### src/rtl/pipeline_pkg.sv
// Shared definitions for the elastic pipeline barrier: default widths,
// occupancy state encoding and per-stage control bit positions.
package pipeline_pkg;

  localparam int DEFAULT_DATA_WIDTH  = 64;
  localparam int DEFAULT_CTRL_WIDTH  = 3;
  localparam int DEFAULT_COUNT_WIDTH = 16;

  // Number of entries held by the barrier.
  typedef enum logic [1:0] {
    EMPTY = 2'd0,
    ONE   = 2'd1,
    FULL  = 2'd2
  } occ_e;

  // Control bit positions on the EX/MEM control bus.
  localparam int EX_MEM_MEMWRITE = 0;
  localparam int EX_MEM_MEMTOREG = 1;
  localparam int EX_MEM_REGWRITE = 2;

endpackage

### src/rtl/sat_counter.sv
// Saturating up-counter used for the barrier's stall and bubble statistics.
module sat_counter #(
  parameter int WIDTH = 16
) (
  input  logic             clk,
  input  logic             reset,
  input  logic             inc,
  output logic [WIDTH-1:0] count
);

  localparam logic [WIDTH-1:0] MAX = '1;

  // Count events, sticking at the all-ones value instead of wrapping.
  always_ff @(posedge clk) begin
    if (reset) begin
      count <= '0;
    end else if (inc && (count != MAX)) begin
      count <= count + WIDTH'(1);
    end
  end

endmodule

### src/rtl/pipeline_barrier.sv
// Elastic pipeline register with a two-entry skid buffer. The upstream
// ready is a flop output so no combinational path crosses the stage.
module pipeline_barrier
  import pipeline_pkg::*;
#(
  parameter int DATA_WIDTH  = DEFAULT_DATA_WIDTH,
  parameter int CTRL_WIDTH  = DEFAULT_CTRL_WIDTH,
  parameter int COUNT_WIDTH = DEFAULT_COUNT_WIDTH
) (
  input  logic                   clk,
  input  logic                   reset,
  input  logic                   flush,
  input  logic                   inValid,
  output logic                   inReady,
  input  logic [DATA_WIDTH-1:0]  inData,
  input  logic [CTRL_WIDTH-1:0]  inCtrl,
  output logic                   outValid,
  input  logic                   outReady,
  output logic [DATA_WIDTH-1:0]  outData,
  output logic [CTRL_WIDTH-1:0]  outCtrl,
  output logic [COUNT_WIDTH-1:0] stallCount,
  output logic [COUNT_WIDTH-1:0] bubbleCount
);

  occ_e                  state;
  logic                  main_valid;
  logic                  skid_valid;
  logic                  in_ready;
  logic [DATA_WIDTH-1:0] main_data;
  logic [DATA_WIDTH-1:0] skid_data;
  logic [CTRL_WIDTH-1:0] main_ctrl;
  logic [CTRL_WIDTH-1:0] skid_ctrl;
  logic                  acc;
  logic                  pop;

  // Handshake events for this cycle; a flushed beat is never accepted.
  always_comb begin
    // NOTE: every always_comb output gets a default first so no path leaves it unassigned (which would infer a latch).
    acc = 1'b0;
    pop = 1'b0;
    acc = inValid && in_ready && !flush;
    pop = main_valid && outReady;
  end

  // Occupancy FSM: moves beats between input, skid and main registers.
  always_ff @(posedge clk) begin
    // NOTE: state uses non-blocking assignments so every register samples pre-edge values, independent of statement order.
    if (reset) begin
      state      <= EMPTY;
      main_valid <= 1'b0;
      skid_valid <= 1'b0;
      in_ready   <= 1'b1;
      // NOTE: payload registers are reset only because outData must read zero after reset; a pure datapath would skip this.
      main_data  <= '0;
      main_ctrl  <= '0;
      skid_data  <= '0;
      skid_ctrl  <= '0;
    end else if (flush) begin
      // Drop everything held; a pop this cycle has already been seen downstream.
      state      <= EMPTY;
      main_valid <= 1'b0;
      skid_valid <= 1'b0;
      in_ready   <= 1'b1;
      main_ctrl  <= '0;
      skid_ctrl  <= '0;
    end else begin
      case (state)
        EMPTY: begin
          if (acc) begin
            main_data  <= inData;
            main_ctrl  <= inCtrl;
            main_valid <= 1'b1;
            state      <= ONE;
          end
        end
        ONE: begin
          if (acc && pop) begin
            main_data <= inData;
            main_ctrl <= inCtrl;
          end else if (acc) begin
            skid_data  <= inData;
            skid_ctrl  <= inCtrl;
            skid_valid <= 1'b1;
            in_ready   <= 1'b0;
            state      <= FULL;
          end else if (pop) begin
            main_valid <= 1'b0;
            state      <= EMPTY;
          end
        end
        FULL: begin
          if (pop) begin
            main_data  <= skid_data;
            main_ctrl  <= skid_ctrl;
            skid_valid <= 1'b0;
            in_ready   <= 1'b1;
            state      <= ONE;
          end
        end
        default: begin
          state      <= EMPTY;
          main_valid <= 1'b0;
          skid_valid <= 1'b0;
          in_ready   <= 1'b1;
        end
      endcase
    end
  end

  assign inReady  = in_ready;
  assign outValid = main_valid;
  assign outData  = main_data;
  assign outCtrl  = main_valid ? main_ctrl : '0;

  sat_counter #(.WIDTH(COUNT_WIDTH)) u_stall_counter (
    .clk   (clk),
    .reset (reset),
    .inc   (main_valid && !outReady),
    .count (stallCount)
  );

  sat_counter #(.WIDTH(COUNT_WIDTH)) u_bubble_counter (
    .clk   (clk),
    .reset (reset),
    .inc   (!main_valid && outReady),
    .count (bubbleCount)
  );

endmodule

### config.mk
export PLATFORM = asap7
export DESIGN_NAME = pipeline_barrier
export DESIGN_NICKNAME = d
export VERILOG_FILES = /design/src/rtl/pipeline_pkg.sv /design/src/rtl/sat_counter.sv /design/src/rtl/pipeline_barrier.sv
export SDC_FILE = /design/constraint.sdc
export NUM_CORES = 1
export LEC_CHECK = 0
export BUFFER_PORTS_ARGS = -buffer_cell BUFx4_ASAP7_75t_R
export CORE_AREA = 1 1 24.3 15.2
export CORNER = WC
export CTS_CLUSTER_DIAMETER = 50
export DETAILED_ROUTE_END_ITERATION = 6
export DIE_AREA = 0 0 25.3 16.2
export PLACE_DENSITY_LB_ADDON = 0.1
export SYNTH_ARGS = -nofsm -noshare
export SYNTH_HDL_FRONTEND = slang
export SYNTH_SLANG_ARGS = --single-unit
### constraint.sdc
# times in ps, capacitances in fF
create_clock -name clk -period 420 [get_ports clk]
set_input_delay 84 -clock clk [delete_from_list [all_inputs] [get_ports clk]]
set_output_delay 84 -clock clk [all_outputs]
set_load 2 [all_outputs]
### asap7_excerpts/config.mk
# Some lines of asap7/config.mk
# A value set with ?= is a default, which the design's own settings replace.
export DONT_USE_CELLS          = *x1p*_ASAP7* *xp*_ASAP7*
export DONT_USE_CELLS          += SDF* ICG*
export PLACE_DENSITY ?= 0.60
export MIN_ROUTING_LAYER       ?= M2
export MIN_CLK_ROUTING_LAYER   ?= M4
export MAX_ROUTING_LAYER       ?= M7
### asap7_excerpts/tech.lef
# Some lines of asap7/lef/asap7_tech_1x_201209.lef
LAYER M1
  TYPE ROUTING ;
  DIRECTION VERTICAL ;
  PITCH 0.036 ;
  WIDTH 0.018 ;
END M1
LAYER M2
  TYPE ROUTING ;
  DIRECTION HORIZONTAL ;
  WIDTH 0.018 ;
  PITCH 0.045 0.036 ;
END M2
LAYER M3
  TYPE ROUTING ;
  DIRECTION VERTICAL ;
  PITCH 0.036 ;
  WIDTH 0.018 ;
END M3
LAYER M4
  TYPE ROUTING ;
  DIRECTION HORIZONTAL ;
  PITCH 0.048 ;
  WIDTH 0.024 ;
END M4
LAYER M5
  TYPE ROUTING ;
  DIRECTION VERTICAL ;
  PITCH 0.048 ;
  WIDTH 0.024 ;
END M5
LAYER M6
  TYPE ROUTING ;
  DIRECTION HORIZONTAL ;
  PITCH 0.064 ;
  WIDTH 0.032 ;
END M6
LAYER M7
  TYPE ROUTING ;
  DIRECTION VERTICAL ;
  PITCH 0.064 ;
  WIDTH 0.032 ;
  TYPE ROUTING ;
  DIRECTION VERTICAL ;
END M7
# Some lines of asap7/lef/asap7sc7p5t_28_R_1x_220121a.lef
SITE asap7sc7p5t
  CLASS CORE ;
  SIZE 0.054 BY 0.270 ;
END asap7sc7p5t
### asap7_excerpts/setRC.tcl
# Some lines of asap7/setRC.tcl
# Resistance in kohm and capacitance in fF, per um of wire. Final timing uses extracted values instead.
set_layer_rc -layer M2 -resistance 4.62311E-02 -capacitance 1.84542E-01
set_layer_rc -layer M3 -resistance 3.63251E-02 -capacitance 1.53955E-01
set_layer_rc -layer M4 -resistance 2.03083E-02 -capacitance 1.89434E-01
set_layer_rc -layer M5 -resistance 1.93005E-02 -capacitance 1.71593E-01
set_layer_rc -layer M6 -resistance 1.18619E-02 -capacitance 1.76146E-01
set_layer_rc -layer M7 -resistance 1.25311E-02 -capacitance 1.47030E-01
set_wire_rc -signal -resistance 3.23151E-02 -capacitance 1.73323E-01
set_wire_rc -clock -resistance 5.13971E-02 -capacitance 1.44549E-01
### asap7_excerpts/cells.lib
/* Excerpt of the cell library that the flow read, with its values unchanged. It holds, for a
   selection of cell families, the type with the most total area after synthesis (run 1). Some cells
   of the worst setup path after synthesis (run 1) are included. Some of that path's arcs have their
   delay table, with only the index points near the path's slews and loads. Of an arc's conditions,
   only those that set its delay on the path are kept. All files have the units and conditions of
   the first. Other cells, attributes and tables are omitted. */
/* asap7/lib/NLDM/asap7sc7p5t_INVBUF_RVT_SS_nldm_220122.lib.gz */
library (asap7sc7p5t_INVBUF_RVT_SS_nldm_211120) {
  delay_model : table_lookup;
  capacitive_load_unit (1,ff);
  leakage_power_unit : "1pW";
  time_unit : "1ps";
  voltage_unit : "1V";
  nom_temperature : 100;
  nom_voltage : 0.63;
  operating_conditions (PVT_0P63V_100C) {
    process : 1;
    temperature : 100;
    voltage : 0.63;
  }
  lu_table_template (delay_template_7x7_x1) {
    variable_1 : input_net_transition;
    variable_2 : total_output_net_capacitance;
  }
  cell (BUFx6f_ASAP7_75t_R) {
    area : 0.1458;
    pin (Y) {
      direction : output;
      function : "A";
      timing () {
        related_pin : "A";
        timing_sense : positive_unate;
        timing_type : combinational;
        cell_rise (delay_template_7x7_x1) {
          index_1 ("20, 40");
          index_2 ("2.88, 5.76, 11.52");
          values ( \
            "26.0903, 29.8465, 36.5101", \
            "32.6793, 36.4116, 43.1712" \
          );
        }
        cell_fall (delay_template_7x7_x1) {
          index_1 ("20, 40, 80");
          index_2 ("2.88, 5.76, 11.52");
          values ( \
            "28.8082, 32.1925, 37.8381", \
            "35.6888, 39.0962, 44.7122", \
            "45.8207, 49.4843, 55.4354" \
          );
        }
      }
    }
    pin (A) {
      direction : input;
      capacitance : 1.11924;
    }
  }
}
/* asap7/lib/NLDM/asap7sc7p5t_OA_RVT_SS_nldm_211120.lib.gz */
library (asap7sc7p5t_OA_RVT_SS_nldm_211120) {
  lu_table_template (delay_template_7x7_x1) {
    variable_1 : input_net_transition;
    variable_2 : total_output_net_capacitance;
  }
  cell (OA211x2_ASAP7_75t_R) {
    area : 0.11664;
    pin (Y) {
      direction : output;
      function : "(A1 * B * C) + (A2 * B * C)";
      timing () {
        related_pin : "B";
        timing_sense : positive_unate;
        timing_type : combinational;
        when : "(A1 * !A2 * C)";
        cell_rise (delay_template_7x7_x1) {
          index_1 ("10, 20, 40, 80");
          index_2 ("1.44, 2.88");
          values ( \
            "40.259, 46.7814", \
            "42.9015, 49.4173", \
            "48.0849, 54.5806", \
            "56.939, 63.5229" \
          );
        }
      }
    }
    pin (A1) {
      direction : input;
      capacitance : 0.452518;
    }
    pin (A2) {
      direction : input;
      capacitance : 0.481403;
    }
    pin (B) {
      direction : input;
      capacitance : 0.364942;
    }
    pin (C) {
      direction : input;
      capacitance : 0.375156;
    }
  }
  cell (OAI21x1_ASAP7_75t_R) {
    area : 0.11664;
    leakage_power () {
      value : 1909.21;
    }
    pin (Y) {
      direction : output;
      function : "(!A1 * !A2) + (!B)";
    }
    pin (A1) {
      direction : input;
      capacitance : 1.02824;
    }
    pin (A2) {
      direction : input;
      capacitance : 0.874367;
    }
    pin (B) {
      direction : input;
      capacitance : 1.16756;
    }
  }
}
/* asap7/lib/NLDM/asap7sc7p5t_SEQ_RVT_SS_nldm_220123.lib */
library (asap7sc7p5t_SEQ_RVT_SS_nldm_220123) {
  lu_table_template (delay_template_7x7) {
    variable_1 : input_net_transition;
    variable_2 : total_output_net_capacitance;
  }
  cell (DFFHQNx1_ASAP7_75t_R) {
    area : 0.2916;
    leakage_power () {
      value : 3148.24;
    }
    pin (QN) {
      direction : output;
      function : "IQN";
      timing () {
        related_pin : "CLK";
        timing_sense : non_unate;
        timing_type : rising_edge;
        cell_fall (delay_template_7x7) {
          index_1 ("5, 10");
          index_2 ("0.72, 1.44");
          values ( \
            "68.9433, 77.2515", \
            "70.7562, 79.0601" \
          );
        }
      }
    }
    pin (CLK) {
      direction : input;
      capacitance : 0.446638;
    }
    pin (D) {
      direction : input;
      capacitance : 0.524726;
    }
    ff (IQN,IQNN) {
      clocked_on : "CLK";
      next_state : "!D";
    }
  }
}
/* asap7/lib/NLDM/asap7sc7p5t_SIMPLE_RVT_SS_nldm_211120.lib.gz */
library (asap7sc7p5t_SIMPLE_RVT_SS_nldm_211120) {
  lu_table_template (delay_template_7x7_x1) {
    variable_1 : input_net_transition;
    variable_2 : total_output_net_capacitance;
  }
  cell (NAND2x1_ASAP7_75t_R) {
    area : 0.08748;
    leakage_power () {
      value : 1019.9;
    }
    pin (Y) {
      direction : output;
      function : "(!A) + (!B)";
    }
    pin (A) {
      direction : input;
      capacitance : 0.924899;
    }
    pin (B) {
      direction : input;
      capacitance : 0.924444;
    }
  }
  cell (OR2x2_ASAP7_75t_R) {
    area : 0.08748;
    pin (Y) {
      direction : output;
      function : "(A) + (B)";
      timing () {
        related_pin : "A";
        timing_sense : positive_unate;
        timing_type : combinational;
        cell_fall (delay_template_7x7_x1) {
          index_1 ("40, 80, 160");
          index_2 ("2.88, 5.76");
          values ( \
            "49.4875, 58.1488", \
            "57.5934, 66.4009", \
            "68.1651, 77.5249" \
          );
        }
      }
    }
    pin (A) {
      direction : input;
      capacitance : 0.473034;
    }
    pin (B) {
      direction : input;
      capacitance : 0.486821;
    }
  }
  cell (OR4x1_ASAP7_75t_R) {
    area : 0.10206;
    pin (Y) {
      direction : output;
      function : "(A) + (B) + (C) + (D)";
      timing () {
        related_pin : "A";
        timing_sense : positive_unate;
        timing_type : combinational;
        cell_fall (delay_template_7x7_x1) {
          index_1 ("10, 20, 40");
          index_2 ("2.88, 5.76");
          values ( \
            "67.0799, 83.7848", \
            "68.78, 85.5284", \
            "73.6193, 90.342" \
          );
        }
      }
      timing () {
        related_pin : "B";
        timing_sense : positive_unate;
        timing_type : combinational;
        cell_fall (delay_template_7x7_x1) {
          index_1 ("20, 40");
          index_2 ("0.72, 1.44, 2.88, 5.76");
          values ( \
            "56.2461, 62.5703, 72.6589, 89.3761", \
            "60.2463, 66.5584, 76.6712, 93.4106" \
          );
        }
      }
    }
    pin (A) {
      direction : input;
      capacitance : 0.553988;
    }
    pin (B) {
      direction : input;
      capacitance : 0.50988;
    }
    pin (C) {
      direction : input;
      capacitance : 0.505853;
    }
    pin (D) {
      direction : input;
      capacitance : 0.524946;
    }
  }
}
Cells and area after synthesis (run 1), for the excerpt's cell types
{ "synth_cell_usage": {"columns": ["cell", "n", "area_um2"], "rows": [
  ["DFFHQNx1", 170, 49.572],
  ["NAND2x1", 144, 12.597],
  ["OAI21x1", 82, 9.564],
  ["OA211x2", 78, 9.098],
  ["OR4x1", 76, 7.757],
  ["BUFx6f", 8, 1.166],
  ["OR2x2", 10, 0.875],
  ["types not in the excerpt (21)", 490, 37.893],
  ["total", 1058, 128.523]
]} }

Slew, load and delay along the worst setup path after synthesis (run 1)
Ideal clock, no wire load.
{ "synth_path_start": {"path_kind": "reg2reg", "launch_clk_at_ps": 0.0} }
{ "synth_arcs": {"columns": ["cell", "arc", "edge_in_out", "input_slew_ps", "fanout", "load_cap_fF", "cell_delay_ps"], "rows": [
  ["DFFHQNx1", "CLK -> QN", "rise -> fall", 0.0, 1, 1.12, 71.7],
  ["BUFx6f", "A -> Y", "fall -> fall", 35.8, 7, 5.22, 37.0],
  ["OR4x1", "A -> Y", "fall -> fall", 16.6, 5, 3.40, 71.2],
  ["OR2x2", "A -> Y", "fall -> fall", 49.5, 5, 2.97, 51.7],
  ["OR4x1", "B -> Y", "fall -> fall", 25.7, 3, 2.86, 73.7],
  ["BUFx6f", "A -> Y", "fall -> fall", 44.5, 10, 6.95, 41.4],
  ["OAI21x1", "A2 -> Y", "fall -> rise", 19.8, 1, 0.36, 16.6],
  ["OA211x2", "B -> Y", "rise -> rise", 21.8, 1, 1.12, 41.9],
  ["BUFx6f", "A -> Y", "rise -> rise", 20.3, 1, 0.52, 23.1]
]} }
{ "synth_capture": {"t_arrival_ps": 428.3, "required_ps": 393.2, "setup_slack_ps": -35.2} }

==> flow_summary.ini, run 1 <==
[outcome]
status = complete, no violations

[sta]
worst_pin_slew_ps = 172.3
grt_setup_unrepaired = true
drv_slew = 0
fin_skew_ps = 10.51
finalCriticalPeriod_ps = 411.6
fmax_mhz = 2430
fin_crit_sh = 0.9799
setup_violations = 0
max_slew_margin = 0.4616
timing.hold.ws_ps = 31.57
setup_slack_ps = 8.428
finalHoldViolations = 0

[min_path]
whs_path_depth = 2
hp-start = inData[54]
hold_class = input pin to register
hold_path_end = skid_data[54]

[grt]
track_usage = 0.08821
grt_pass1_wl_um = 4589
grt-ovfl-total = 0
grt_pass1_vias = 8618
grt_max_degree = 66

[detailed_routing]
first_pass_iters = 4
drc = 0
wl_m2_um = 1399
drt-total-wl_um = 2950
vias = 9298
vias_per_cell = 7.293
wl_per_cell_um = 2.314
drt-initial-drc-count = 197
m3_length_um = 1231
topRoutingLayerUsed = M5
final_antenna_net_count = 0
dr_wl_m4_um = 208

[clock_network]
hold_buffers = 0
cts_buffer_depth = 2
cts-htree-levels = 4
cts_tree = built
clock_latency_ps = 117
clock-sinks = 170
clk_pin_slew_ps = 19
numCtsBuffers = 17
root_buffer = BUFx8

[critical_path]
worstRegToRegCells = 8
r2r-start = state[1]
crit_arrival_ps = 500
r2r-end = outData[13]
endpoint_kind = register
worst-setup-path-type = register to register
critPathMaxFanout = 5
reg2reg_setup_slack_ps = 8
cp.required_ps = 508
startpoint_type = register

[pwr]
p_leak_nw = 2377
pwr-share-seq = 0.415
ir_worst_vdd_mv = 2.829
p_clk_frac = 0.483
combPwrFrac = 0.102
powerDensity_nw_per_um2 = 6274
switchingPower_mw = 0.2074
p_sw_frac = 0.2158
p_int_mw = 0.7515

[final_layout]
stdcell_count = 1275
syn_to_final_growth_pct = 19.22
drive_gt1_frac = 0.3493
fin_nets = 1232
fin_util = 0.4689
diodes = 0
fin_area_um2 = 153.2

[floorplan]
die_w_um = 25.30
die_y_um = 16.20
fp.coreArea_um2 = 326.8
rows = 52
dieArea_um2 = 409.9
ioPinCount = 173
initial_core_util = 0.3933

[yosys]
synth.avg_cell_area_um2 = 0.1215
ys_warn_count = 1
syn_area_um2 = 128.5
ys_seq_area_frac = 0.3857
synth_cells = 1058
ys_ff_latch = 170
synth.distinct_cells = 28
syn_nets = 1130

[run]
cap_violations = 0

[placed_design]
hpwl_um = 1982
dpl_worst_slack_ps = -40.15
gp_congestion = 0.5323
placed_area_um2 = 142.6
numPortBuffers = 172
place_inst = 1234
[logic make-up after synthesis]
logic type,after synthesis,share of synthesized area
DFF,170,0.3857
xor gates and xnor gates,4,0.005105
and+or+nand+nor,352,0.2505
AOI/OAI and AO/OA,254,0.2129
buffers and inverters,278,0.1458
[metal layers]
layer / vias up / track usage
M7: - / 0
M6: 0 / 0
M5: 0 / 0.02743
M4: 138 / 0.02763
M3: 458 / 0.1480
M2: 4990 / 0.2320
M1: 3712 / -
[final cells by class]
class | instances | area [µm²]
clock inverter | 1 | 0.07290
timing repair buffer | 253 | 26.54
clock buffer | 29 | 7.844
fill | 1724 | 173.5
sequential | 170 | 49.60
inverter | 108 | 4.811
tap | 104 | 3.033
multi-input combinational | 610 | 61.32
[through the flow]
stage,TNS (ps),total power [mW]
after global placement,-1732,0.5039
after CTS,0,0.9681
after global routing,-66.75,0.9871
after detailed placement,-2475,0.5038
final,0,0.9613
after floorplan,-1664,0.4722
[what timing repair did]
item,4_1_cts,5_1_grt
resized for setup,25,14
cloned,3,1
setup buffers,6,1
hold endpoints to repair,0,0
pin swaps,27,24
setup endpoints to repair,64,82
[cells in the final DEF (no fill, tap or decap), types with 15 or more instances in the layout]
master,Yosys,layout
AND3x1,16,16
AO21x1,80,80
BUFx16f,0,16
BUFx2,94,44
BUFx4,1,172
BUFx6f,8,15
DFFHQNx1,170,169
INVx1,106,104
NAND2x1,144,127
NAND2x2,0,17
OA211x2,78,78
OAI21x1,82,82
OR3x1,81,81
OR4x1,76,76
[registers in the layout, indices dropped and copies added, names as in the netlist]
| name | count |
|---|---|
| skid_data | 64 |
| outValid | 1 |
| inReady | 1 |
| skid_ctrl | 3 |
| u_stall_counter.count | 16 |
| outData | 64 |
| main_ctrl | 3 |
| u_bubble_counter.count | 16 |
| state | 2 |
[synth_stat cells]
| library cell | count | share of area |
|---|---|---|
| AND2x2 | 4 | 0.0027 |
| AND3x1 | 16 | 0.011 |
| AND3x2 | 2 | 0.0016 |
| AO21x1 | 80 | 0.054 |
| AO32x1 | 1 | 0.00091 |
| AOI211x1 | 2 | 0.0027 |
| AOI21x1 | 8 | 0.0073 |
| BUFx2 | 94 | 0.053 |
| BUFx3 | 67 | 0.046 |
| BUFx4 | 1 | 0.00079 |
| BUFx6f | 8 | 0.0091 |
| DFFHQNx1 | 170 | 0.39 |
| INVx1 | 106 | 0.036 |
| INVx2 | 2 | 0.00091 |
| NAND2x1 | 144 | 0.098 |
| NOR2x1 | 11 | 0.0075 |
| NOR3x1 | 1 | 0.0012 |
| OA211x2 | 78 | 0.071 |
| OA21x2 | 3 | 0.0024 |
| OAI21x1 | 82 | 0.074 |
| OR2x2 | 10 | 0.0068 |
| OR2x4 | 1 | 0.00091 |
| OR3x1 | 81 | 0.055 |
| OR3x2 | 1 | 0.00079 |
| OR4x1 | 76 | 0.060 |
| OR5x1 | 5 | 0.0045 |
| XNOR2x1 | 1 | 0.0014 |
| XNOR2x2 | 3 | 0.0037 |
[power groups by stage]
| stage | Combinational, mW | Clock [mW] | Sequential, mW |
|---|---|---|---|
| 6_report | 0.0982 | 0.464 | 0.399 |
| 3_3_place_gp | 0.0938 | 0 | 0.410 |
| 4_1_cts | 0.0985 | 0.471 | 0.399 |
| 5_1_grt | 0.104 | 0.485 | 0.399 |
| 2_1_floorplan | 0.0630 | 0 | 0.409 |
| 3_5_place_dp | 0.0938 | 0 | 0.410 |
[worst max-delay path, stage by stage (launching register included)]
cell      delay [ps]
DFFHQNx3         111
BUFx6f            36
OR3x1             47
AOI211x1          35
BUFx3             39
NOR2x2            21
BUFx3             37
BUFx4f            36
OAI21x1           20
[worst max-delay path by stage]
| stage | start | endpoint | slack, ps |
|---|---|---|---|
| global placement | inValid | outData[59] | -29 |
| detailed placement | inValid | outData[54] | -40 |
| global route | state[1] | outData[15] | -4 |
| floorplan | u_bubble_counter.count[0] | u_bubble_counter.count[11] | -35 |
| CTS | state[1] | outData[35] | 3 |
| finish | state[1] | outData[13] | 8 |
Note: power is estimated with default switching activity, not from simulation.
==> inputs of run 2 (changes only) <==
- ABC_AREA: not set -> 1
- CORE_AREA: 1 1 24.3 15.2 -> 1 1 24.6 15.4
- DIE_AREA: 0 0 25.3 16.2 -> 0 0 25.6 16.4
==> run 2 against run 1 <==
- clock skew decreased by 0.67 ps
- final cell count grew 6.2%
- total power grew 4.9%
- critical path depth increased by 1
- hold slack worse by 0.19 ps
- sequential share of layout area shrank 1.3 points
- sequential cell count did not move
- combinational power is 23% higher
- clock power rose by 4.5%
- wire length decreased by 10%
- non-clock buffer count decreased by 4
- critical path type unchanged
- critical endpoint is now u_bubble_counter.count[13]
- largest cell class unchanged
- largest power group unchanged
==> flow_summary.ini, run 2 <==
[yosys]
synth.area.top_cells = DFFHQNx1, NOR2x1, NAND2x1
synthFlopType = DFFHQNx1
yosysMostFrequentCell = NOR2x1
ys_warn_count = 1
ys_seq_area_frac = 0.3768
syn_nets = 1171
async_flop_share = 0
ys_ff_latch = 170
synth_top_cell_area_share = 0.3768
synth.avg_cell_area_um2 = 0.1197
syn_area_um2 = 131.6
synth_cells = 1099
synth_commonest_cells = NOR2x1, DFFHQNx1, INVx1, NAND2x1, BUFx2
synth_largest_area_cell = DFFHQNx1
synth.distinct_cells = 27

[final_layout]
layout_commonest_cell = NOR2x1
stdcell_count = 1354
final_cell_mix = NOR2x1, BUFx4, DFFHQNx1, INVx1, NAND2x1
fin_nets = 1307
drive_gt1_frac = 0.3574
syn_to_final_growth_pct = 21.11
diodes = 0
fin_area_um2 = 159.3

[detailed_routing]
drt-total-wl_um = 2653
first_pass_iters = 3
vias = 8792
vias_per_cell = 6.493
wl_per_cell_um = 1.959
drt-initial-drc-count = 134
final_antenna_net_count = 0
drc = 0

[sta]
fmax_mhz = 2482
fin_skew_ps = 9.836
fin_crit_sh = 0.9592
worst_pin_slew_ps = 98.58
grt_setup_unrepaired = true
fin_tns_setup_ps = 0
finalCriticalPeriod_ps = 402.9
finalHoldViolations = 0
setup_violations = 0
drv_slew = 0
max_slew_margin = 0.6919

[grt]
track_usage = 0.07898
grt-ovfl-total = 0
grt_max_degree = 33
grt_pass1_vias = 8298
grt_pass1_wl_um = 4189

[critical_path]
cp.required_ps = 506
crit_arrival_ps = 489
critical_path.max_stage_delay_ps = 94
startpoint_type = register
endpoint_kind = register
worst-setup-path-type = register to register
crit_path_cell_trace = NOR2x1, NAND2x2, INVx2, NAND2x1, NOR2x1, AOI21x1, BUFx4f, OAI21x1, AOI21x1
critPathMaxFanout = 10
crit_slowest_cell = DFFHQNx1

[clock_network]
cts_buffer_depth = 2
root_buffer = BUFx8
cts-htree-levels = 4
clock-sinks = 170
numCtsBuffers = 17
cts_tree = built
clk_pin_slew_ps = 21
clock_latency_ps = 116
hold_buffers = 0

[floorplan]
dieArea_um2 = 419.8
initial_core_util = 0.3905
fp.coreArea_um2 = 336.9
ioPinCount = 173
die_y_um = 16.40
die_w_um = 25.60
rows = 53

[placed_design]
gp_congestion = 0.5315
placed_area_um2 = 149.7
numPortBuffers = 172
hpwl_um = 1970
place_inst = 1319

[pwr]
pwr-share-seq = 0.399
p_leak_nw = 2281
powerDensity_nw_per_um2 = 6330
switchingPower_mw = 0.2309
p_int_mw = 0.7755
power_mw = 1.009
ir_worst_vdd_mv = 2.449
combPwrFrac = 0.120
p_sw_frac = 0.2289
p_clk_frac = 0.481

[run]
cap_violations = 0

[outcome]
status = complete, no violations

[min_path]
hold_class = input pin to register
-- run 2: cell count changes in the layout (fill, tap and decap cells not counted), moves of 12 or more --
cell / delta
NOR2x1: +173
OR3x1: -79
OR4x1: -76
AND2x2: +70
AOI21x1: +25
NAND2x2: -15
INVx1: +12
NAND2x1: -12
-- run 2: logic make-up after synthesis --
logic type / Yosys count / synth area share
AOI/OAI and AO/OA: 267 / 0.2210
xor gates and xnor gates: 8 / 0.009753
buffers and inverters: 254 / 0.1195
DFF: 170 / 0.3768
and+or+nand+nor: 400 / 0.2730
-- run 2: metal layers --
layer	GRT usage	wire length (µm)	vias up
M5	0.02379	106	0
M4	0.02815	174	138
M7	0	0	-
M2	0.2060	1297	4621
M3	0.1322	1074	344
M6	0	0	0
M1	-	-	3689
-- run 2: path summary, 6_finish.rpt --
path / from / endpoint / slack (ps) / cells after the start
setup / recovery: u_bubble_counter.count[2] / u_bubble_counter.count[13] / 17 / 9
hold / removal: inData[47] / skid_data[47] / 31 / 2
setup reg to reg: u_bubble_counter.count[2] / u_bubble_counter.count[13] / 17 / 9
hold reg to reg: u_bubble_counter.count[2] / u_bubble_counter.count[2] / 86 / 1
-- run 2: layout make-up --
cell class | instances | area, µm²
repair buffers | 249 | 25.85
well taps | 106 | 3.091
clock inverters | 6 | 1.225
flip-flops and latches | 170 | 49.57
multi-input cells | 675 | 66.34
clock buffers | 26 | 7.713
inverters | 122 | 5.540
fillers | 1727 | 177.6
-- run 2: power by group through the flow --
stage	clock network (mW)	registers, mW	logic (mW)
3_5_place_dp	0	0.414	0.122
5_1_grt	0.506	0.403	0.128
3_3_place_gp	0	0.415	0.122
4_1_cts	0.493	0.403	0.122
6_report	0.485	0.403	0.121
2_1_floorplan	0	0.413	0.0804
-- run 2: critical path: cells and delay by family, from the launching register on --
family	cells	cell delay, ps
simple gates	4	141
flops	1	94
buf+inv	2	68
compound gates	3	68
-- run 2: stage by stage --
step                      setup slack (ps)  hold WS, ps  utilization
after floorplan                     0.3510        83.73            -
after global placement              -27.94        86.51       0.4443
after detailed placement            -29.94        87.96       0.4443
after CTS                            1.170        25.35       0.4709
after global routing               -0.6519        23.54       0.4729
final                                17.13        31.38       0.4729
-- run 2: what timing repair did --
item / CTS / global route
setup buffers: 0 / 3
endpoints found under the hold margin: 0 / 0
cloned: 0 / 0
endpoints found under the setup margin: 7 / 68
resized for setup: 2 / 8
pin swaps: 0 / 4
==> inputs of run 3 (changes only) <==
- CORE_AREA: 1 1 24.6 15.4 -> 0.5 0.5 21.2 13.2
- DIE_AREA: 0 0 25.6 16.4 -> 0 0 21.7 13.7
==> run 3 against run 2 <==
- die area is 29% lower
- sequential cell count did not move
- final cell count decreased by 0.96%
- clock power down 26%
- combinational power hardly changed
- critical path type unchanged
- largest power group is now registers
- highest routed layer unchanged
==> flow_summary.ini, run 3 (synthesis gave the netlist of run 2 again) <==
[outcome]
status = complete, no violations

[grt]
grt-ovfl-total = 0
grt_pass1_vias = 8217
grt_max_degree = 27
grt_pass1_wl_um = 3917
track_usage = 0.1006

[critical_path]
startpoint_type = register
crit_path_cell_trace = NOR2x1, AND2x2, AND2x2, NAND2x1, OAI21x1, BUFx2, NAND2x1, AOI21x1
crit_slowest_cell = DFFHQNx1
worst-setup-path-type = register to register
critical_path.top_delay_family = simple AND/OR/NAND/NOR gates
cp.buffers_inverters = 1
endpoint_kind = register
critical_path.max_stage_delay_ps = 100
crit_arrival_ps = 508
cp.required_ps = 521
critPathMaxFanout = 7

[detailed_routing]
wl_per_cell_um = 1.783
vias = 8954
drc = 0
vias_per_cell = 6.677
first_pass_iters = 3
drt-total-wl_um = 2391
drt-initial-drc-count = 140
final_antenna_net_count = 0

[clock_network]
cts_tree = built
clock_latency_ps = 127
root_buffer = BUFx4
cts-htree-levels = 4
clock-sinks = 170
cts_buffer_depth = 2
clk_pin_slew_ps = 24
numCtsBuffers = 17

[sta]
fin_skew_ps = 7.634
setup_violations = 0
finalHoldViolations = 0
finalCriticalPeriod_ps = 407.1
worst_pin_slew_ps = 107.1
max_slew_margin = 0.6652
fin_crit_sh = 0.9692
timing.hold.ws_ps = 19.92
grt_setup_unrepaired = true
drv_slew = 0
setup_slack_ps = 12.92
fmax_mhz = 2457

[placed_design]
gp_congestion = 0.5366
placed_area_um2 = 148.9
numPortBuffers = 172
place_inst = 1301
hpwl_um = 1774
dpl_worst_slack_ps = -23.56

[final_layout]
fin_nets = 1309
layout_commonest_cell = NOR2x1
drive_gt1_frac = 0.3619
final_cell_mix = NOR2x1, BUFx4, DFFHQNx1, NAND2x1, INVx1
diodes = 0
fin_area_um2 = 156.5
stdcell_count = 1341
syn_to_final_growth_pct = 18.94

[floorplan]
ioPinCount = 173
dieArea_um2 = 297.3
fp.coreArea_um2 = 256.2
initial_core_util = 0.5135
rows = 46
die_y_um = 13.70
die_w_um = 21.70

[min_path]
hold_class = input pin to register

[pwr]
powerDensity_nw_per_um2 = 5648
p_leak_nw = 2239
ir_worst_vdd_mv = 4.292

[run]
cap_violations = 0
run 3: cell types whose count changed in the layout (fill, tap and decap cells not counted), moves of 2 or more:
cell          previous run  this run
BUFx12f                  2         6
BUFx5                    5         2
BUFx3                    7        12
BUFx6f                  26        23
CKINVDCx5p33             3         0
BUFx2                   36        41
INVx2                    4         9
INVx3                    2         0
BUFx16f                 16         0
INVx1                  116       111
BUFx10                   5        18
run 3: worst paths after layout:
| kind | to | depth (start not counted) | from | slack [ps] |
|---|---|---|---|---|
| worst max register to register | u_bubble_counter.count[13] | 8 | u_bubble_counter.count[9] | 13 |
| worst min register to register | u_bubble_counter.count[4] | 1 | u_bubble_counter.count[4] | 88 |
| worst min-delay path | skid_data[10] | 2 | inData[10] | 20 |
| worst max-delay path | u_bubble_counter.count[13] | 8 | u_bubble_counter.count[9] | 13 |
run 3: worst reg2reg max path, delay by kind of cell (launching register included):
kind                   cells  stage delay [ps]
flip-flops                 1              100
AO/OA/AOI/OAI              2               44
AND/OR/NAND/NOR            5              182
buffers and inverters      1               57
run 3: report_power, final:
| part | internal (mW) | switching [mW] | leakage, nW | total [mW] |
|---|---|---|---|---|
| sequential | 0.394 | 0.00676 | 439 | 0.401 |
| combinational | 0.0649 | 0.0559 | 1680 | 0.123 |
| clock | 0.223 | 0.137 | 120 | 0.360 |
run 3: cell type report:
type | count | area [µm²]
well taps | 92 | 2.683
clock inverters | 1 | 0.1021
repair buffers | 251 | 26.39
fillers | 1361 | 99.73
multi-input cells | 675 | 66.34
clock buffers | 30 | 5.803
inverters | 122 | 5.584
flip-flops and latches | 170 | 49.57
run 3: per-stage QoR:
step | utilization | setup TNS (ps) | power [mW]
after floorplan | - | 0 | 0.4937
after global placement | 0.5812 | -2064 | 0.5347
after detailed placement | 0.5812 | -2255 | 0.5349
after CTS | 0.6052 | 0 | 0.8878
after global routing | 0.6107 | -15.89 | 0.9074
final | 0.6107 | 0 | 0.8837
run 3: repair_timing:
action	4_1_cts	5_1_grt
hold endpoints to repair	5	0
pin swaps	0	2
hold buffers	1	0
setup buffers	2	6
setup endpoints to repair	6	56
gates resized for setup	2	19
run 3: metal layers:
metal	global-route usage	routed length, µm	vias up	part of all wire
M7	0	0	-	0
M6	0	0	0	0
M5	0.02810	73	0	0.031
M4	0.03877	194	121	0.081
M3	0.1589	969	442	0.41
M2	0.2716	1153	4698	0.48
M1	-	-	3693	-
